===== config.mk =====
export PLATFORM = ihp-sg13g2
export DESIGN_NAME = muldiv_seq_unit
export DESIGN_NICKNAME = d
export VERILOG_FILES = /design/src/rtl/muldiv_seq_unit.sv
export SDC_FILE = /design/constraint.sdc
export NUM_CORES = 1
export LEC_CHECK = 0
export CORE_MARGIN = 22
export CORE_UTILIZATION = 65
export CTS_CLUSTER_SIZE = 6
export DETAILED_ROUTE_END_ITERATION = 8
export DONT_BUFFER_PORTS = 1
export PLACE_DENSITY = 0.88
export SKIP_CTS_REPAIR_TIMING = 1
export SYNTH_ARGS = -nofsm -noshare
export SYNTH_HDL_FRONTEND = slang
export SYNTH_SLANG_ARGS = --single-unit

===== constraint.sdc =====
create_clock -name clk -period 4.2 [get_ports clk]
set_input_delay 0.42 -clock clk [delete_from_list [all_inputs] [get_ports clk]]
set_output_delay 0.42 -clock clk [all_outputs]
set_load 0.03 [all_outputs]

===== src/rtl/muldiv_seq_unit.sv =====
// Iterative multiply/divide unit with SPECIAL-funct decode; owns HI/LO.
// Retires BITS_PER_CYCLE bits per cycle, then a one-cycle sign fix-up writes HI/LO.
module muldiv_seq_unit #(
  parameter int WIDTH          = 32,
  parameter int BITS_PER_CYCLE = 1
) (
  input  logic             clk,
  input  logic             rst_n,
  input  logic             valid_i,
  input  logic [5:0]       op_i,
  input  logic [5:0]       ft_i,
  input  logic [WIDTH-1:0] rs_val_i,
  input  logic [WIDTH-1:0] rt_val_i,
  output logic             is_md_o,
  output logic             stall_o,
  output logic             busy_o,
  output logic             done_o,
  output logic             rd_we_o,
  output logic [WIDTH-1:0] rd_data_o,
  output logic [WIDTH-1:0] hi_o,
  output logic [WIDTH-1:0] lo_o
);

  localparam int N  = WIDTH / BITS_PER_CYCLE;
  localparam int CW = (N > 1) ? $clog2(N) : 1;
  localparam int WB = WIDTH + BITS_PER_CYCLE;

  localparam logic [5:0] OP_SPECIAL = 6'b000000;
  localparam logic [5:0] F_MFHI     = 6'b010000;
  localparam logic [5:0] F_MTHI     = 6'b010001;
  localparam logic [5:0] F_MFLO     = 6'b010010;
  localparam logic [5:0] F_MTLO     = 6'b010011;
  localparam logic [5:0] F_MULT     = 6'b011000;
  localparam logic [5:0] F_MULTU    = 6'b011001;
  localparam logic [5:0] F_DIV      = 6'b011010;
  localparam logic [5:0] F_DIVU     = 6'b011011;

  typedef enum logic [1:0] {IDLE, RUN, FIX} state_t;

  state_t          state;
  logic [CW-1:0]   cnt;

  logic            mul_q;
  logic            neg_a;
  logic            neg_b;
  logic            zero_div;
  logic [WIDTH-1:0] opa;
  logic [WIDTH-1:0] hi_acc;
  logic [WIDTH-1:0] lo_acc;

  logic            go;
  logic            start;
  logic            sgn_op;
  logic            mul_op;

  logic [WB-1:0]    mul_sum;
  logic [WIDTH-1:0] div_r;
  logic [WIDTH-1:0] div_q;
  logic [WIDTH:0]   div_sh;
  logic [WIDTH-1:0] step_hi;
  logic [WIDTH-1:0] step_lo;

  logic [2*WIDTH-1:0] prod;
  logic [WIDTH-1:0]   quo;
  logic [WIDTH-1:0]   rem;
  logic [WIDTH-1:0]   fix_hi;
  logic [WIDTH-1:0]   fix_lo;

  function automatic logic [WIDTH-1:0] mag(input logic [WIDTH-1:0] v, input logic sgn);
    return (sgn && v[WIDTH-1]) ? -v : v;
  endfunction

  // Decode and hazard front end
  assign is_md_o = valid_i && (op_i == OP_SPECIAL) &&
                   (ft_i inside {F_MFHI, F_MTHI, F_MFLO, F_MTLO,
                                 F_MULT, F_MULTU, F_DIV, F_DIVU});
  assign busy_o  = (state != IDLE);
  assign stall_o = is_md_o && busy_o;
  assign go      = is_md_o && !stall_o;
  assign start   = go && (ft_i inside {F_MULT, F_MULTU, F_DIV, F_DIVU});
  assign rd_we_o = go && (ft_i == F_MFHI || ft_i == F_MFLO);
  assign sgn_op  = ~ft_i[0];
  assign mul_op  = ~ft_i[1];

  always_comb begin
    rd_data_o = '0;
    if (is_md_o && ft_i == F_MFHI)      rd_data_o = hi_o;
    else if (is_md_o && ft_i == F_MFLO) rd_data_o = lo_o;
  end

  // One iteration of shift-add multiply or restoring divide
  // NOTE: blocking assignments here build a chain of combinational steps inside one cycle.
  always_comb begin
    mul_sum = {{BITS_PER_CYCLE{1'b0}}, hi_acc} +
              WB'(opa) * WB'(lo_acc[BITS_PER_CYCLE-1:0]);
    div_r  = hi_acc;
    div_q  = lo_acc;
    div_sh = '0;
    for (int i = 0; i < BITS_PER_CYCLE; i++) begin
      div_sh = {div_r, div_q[WIDTH-1]};
      div_q  = {div_q[WIDTH-2:0], 1'b0};
      if (div_sh >= {1'b0, opa}) begin
        div_sh   = div_sh - {1'b0, opa};
        div_q[0] = 1'b1;
      end
      div_r = div_sh[WIDTH-1:0];
    end
    if (mul_q) begin
      step_hi = mul_sum[WB-1:BITS_PER_CYCLE];
      step_lo = {mul_sum[BITS_PER_CYCLE-1:0], lo_acc[WIDTH-1:BITS_PER_CYCLE]};
    end else begin
      step_hi = div_r;
      step_lo = div_q;
    end
  end

  // Sign fix-up; a zero divisor leaves the remainder as rs and forces quotient to all ones
  always_comb begin
    prod = {hi_acc, lo_acc};
    if (neg_a ^ neg_b) prod = -prod;
    quo = lo_acc;
    if (neg_a ^ neg_b) quo = -quo;
    if (zero_div) quo = '1;
    rem = neg_a ? -hi_acc : hi_acc;
    fix_hi = mul_q ? prod[2*WIDTH-1:WIDTH] : rem;
    fix_lo = mul_q ? prod[WIDTH-1:0]       : quo;
  end

  // NOTE: the iteration datapath carries no reset; it is always loaded at issue before use.
  always_ff @(posedge clk) begin
    if (state == IDLE && start) begin
      mul_q    <= mul_op;
      neg_a    <= sgn_op && rs_val_i[WIDTH-1];
      neg_b    <= sgn_op && rt_val_i[WIDTH-1];
      zero_div <= (rt_val_i == '0);
      opa      <= mul_op ? mag(rs_val_i, sgn_op) : mag(rt_val_i, sgn_op);
      lo_acc   <= mul_op ? mag(rt_val_i, sgn_op) : mag(rs_val_i, sgn_op);
      hi_acc   <= '0;
    end else if (state == RUN) begin
      hi_acc <= step_hi;
      lo_acc <= step_lo;
    end
  end

  always_ff @(posedge clk or negedge rst_n) begin
    if (!rst_n) begin
      state  <= IDLE;
      cnt    <= '0;
      hi_o   <= '0;
      lo_o   <= '0;
      done_o <= 1'b0;
    end else begin
      done_o <= 1'b0;
      case (state)
        IDLE: begin
          if (start) begin
            cnt   <= '0;
            state <= RUN;
          end else if (go && ft_i == F_MTHI) begin
            hi_o <= rs_val_i;
          end else if (go && ft_i == F_MTLO) begin
            lo_o <= rs_val_i;
          end
        end
        RUN: begin
          cnt <= cnt + 1'b1;
          if (cnt == CW'(N - 1)) state <= FIX;
        end
        FIX: begin
          hi_o   <= fix_hi;
          lo_o   <= fix_lo;
          done_o <= 1'b1;
          state  <= IDLE;
        end
        default: state <= IDLE;
      endcase
    end
  end

endmodule


==> results by group <==
Final layout
  – Share of cells above drive strength 1: 4.51%
  – Fin nets: 2621
  – Non-Filler Instances: 2552
  – Diode count: 0
  – Util after Layout: 66.3%
  – Area grow syn2layout: 1.41%

Global routing
  – GRT Util Overall: 14.8%
  – Largest net degree at the start of global routing: 97
  – Initial antenna violation count: 0
  – Vias in the first global route: 16771
  – Global route total overflow: 0
  – Global-route wire length before repair: 120000 um

Flow run
  – Max_cap viols: 0

Clock network
  – H-tree levels: 5
  – Reg clk slew, reported paths: 30 ps
  – Worst skew pair latency: 390 ps
  – CTS tree: built
  – Total CTS buffers: 49
  – Clk sinks: 172
  – Clock Tree Buf Depth: 3
  – Root Driver: buf_8

Floorplanning
  – I/O Pins: 180
  – Floorplan row count: 58
  – Die W: 264 um
  – Die Ht: 264 um
  – Initial Utilization: 65.3%
  – Die ar.: 69800 um2
  – Core Area: 48200 um2
  – # Taps: 0

Place
  – Pre-CTS setup slack: 787 ps
  – HPWL after detailed placement: 63200 um
  – Post-Place Cells: 2491
  – PortBufs: 0
  – Routability congestion estimate from global placement: 0.578

STA
  – Max-fanout violation count: 1
  – Final Hold Viols: 0
  – Setup ws final: 628 ps
  – Layout Skew: 22.1 ps
  – Unrepaired setup endpoints after global routing: false
  – Fin crit period: 3570 ps
  – Tcrit/Tclk final: 85.0%
  – Fin. max-slew vios: 0
  – Final setup fails: 0
  – Fmax: 280 MHz
  – Worst slew margin: 80.9%
  – Worst Tran Pin Value: 480 ps
  – Post-Route Setup TNS: 0 ps

Power
  – Leak: 1200 nW
  – Max IR drop VDD: 5.20 mV
  – Power per cell area: 155 nW/um2

Drt
  – Wire length per cell: 31.4 um
  – DRT antenna net count: 0
  – Drc violations: 0
  – Initial DRC count: 1795
  – Vias: 18692
  – WL final: 80100 um
  – Vias/cell: 7.32
  – Drt first pass iters: 5

Setup path
  – CP Capture Type: flop
  – Worst R2R Setup Slack: 630 ps
  – Crit path launch type: flop
  – Crit Path Max Fanout: 8
  – Worst Setup SP: opa[1]
  – FF-to-FF End: hi_acc[5]
  – Worst Path Required: 4450 ps
  – Critical Path AT: 3820 ps
  – Worst reg2reg startpoint: opa[1]
  – Worst reg-to-reg path cell count: 17
  – CP Class: flop to flop

Synthesis
  – Synth top area cells: dfrbpq_1, o21ai_1, xnor2_1
  – Commonest cells in the netlist: o21ai_1, nand2_1, buf_1
  – Post-synthesis instance total: 2517
  – Top-area cell type share of the netlist area: 26.8%
  – Seq cells post-synth: 172
  – Mapped Area: 31500 um2
  – Post-synthesis sequential area ratio: 26.8%
  – Synth Warn #: 1
  – Count leader, synth: o21ai_1
  – Count of different cell masters after synthesis: 44
  – Synth Area per Inst: 12.5 um2
  – Most used DFF post-synth: dfrbpq_1
  – Leading area contributor after synthesis: dfrbpq_1

Worst hold path
  – Worst hold path type: primary input to asynchronous set/reset pin

Status
  – Failing checks: max-fanout violations
  – Outcome: finished with violations
-- logic make-up after synthesis --
family | after synthesis | share of synthesized area, %
AO/OA/AOI/OAI | 670 | 20.9
XOR/XNOR | 222 | 10.2
buffers and inverters | 408 | 12.0
flip-flops | 172 | 26.8
multiplexers | 46 | 2.65
other | 1 | 0.0230
AND/OR/NAND/NOR | 998 | 27.4
-- layer usage --
layer / routed length [um] / vias to the layer above / track usage, %
Metal5: 327 / - / 0
Metal1: - / 8515 / -
Metal3: 34000 / 1612 / 22.2
Metal2: 35700 / 8519 / 36.8
Metal4: 10100 / 46 / 1.87
-- sequential cells by signal (all words and copies together), names as in the netlist --
register  count
hi_acc       32
hi_o         32
lo_acc       32
lo_o         32
opa          32
cnt           5
state         2
done_o        1
mul_q         1
neg_a         1
neg_b         1
zero_div      1
-- worst max-delay path, cell delays in order, from the launching register on --
cell	delay, ps
dfrbpq_1	200
buf_1	170
o21ai_1	120
a221oi_1	330
nand2_2	130
a221oi_1	430
a21oi_1	210
a221oi_1	270
nor4_1	120
nor4_1	260
nor4_2	110
nand3b_1	80
nand3_1	190
nand2_2	190
buf_1	310
nor3_2	110
xnor2_1	110
o21ai_1	80
-- power by group --
| group | total (W) | switching, W | internal, W |
|---|---|---|---|
| clock network | 0.00175 | 0.000608 | 0.00114 |
| registers | 0.00240 | 0.000108 | 0.00229 |
| logic | 0.000790 | 0.000481 | 0.000309 |
| total | 0.00494 | 0.00120 | 0.00374 |
-- cell usage in the layout, fill, tap and decap left out, types with 16 or more instances in the layout --
master	n
o21ai_1	301
or2_1	18
tiehi	100
nor2_1	229
dfrbpq_1	172
nor3_1	57
mux2_1	46
buf_8	33
nor2b_1	31
nand3_1	64
xor2_1	55
nand2_1	294
nand2b_1	65
buf_1	203
buf_16	16
inv_1	78
nand4_1	27
a21o_1	32
xnor2_1	167
nor4_1	17
and2_1	105
a22oi_1	84
a221oi_1	39
a21oi_1	212
-- through the flow --
stage	power, W	instance area (um2)	hold WS [ps]
after floorplan	0.00309	32200	260
after global placement	0.00314	30400	271
after detailed placement	0.00317	30400	280
after CTS	0.00490	31900	131
after global routing	0.00508	31900	107
final	0.00494	31900	137
-- how the worst max path moves through the flow --
| stage | to | depth (start not counted) | slack (ps) |
|---|---|---|---|
| after global routing | hi_acc[5] | 17 | 350 |
| after global placement | hi_acc[5] | 17 | 980 |
| after CTS | hi_acc[5] | 17 | 740 |
| final | hi_acc[5] | 17 | 630 |
| after detailed placement | hi_acc[5] | 17 | 790 |
| after floorplan | lo_acc[31] | 20 | 1400 |
-- final cells by class --
cell class / instances / area, um2
multi-input combinational: 1936 / 19300
fill: 2388 / 16300
sequential: 172 / 8430
clock buffer: 49 / 1500
timing repair buffer: 204 / 1480
tie: 100 / 726
inverter: 79 / 468
clock inverter: 12 / 65.3
(Power assumes the default switching activity.)
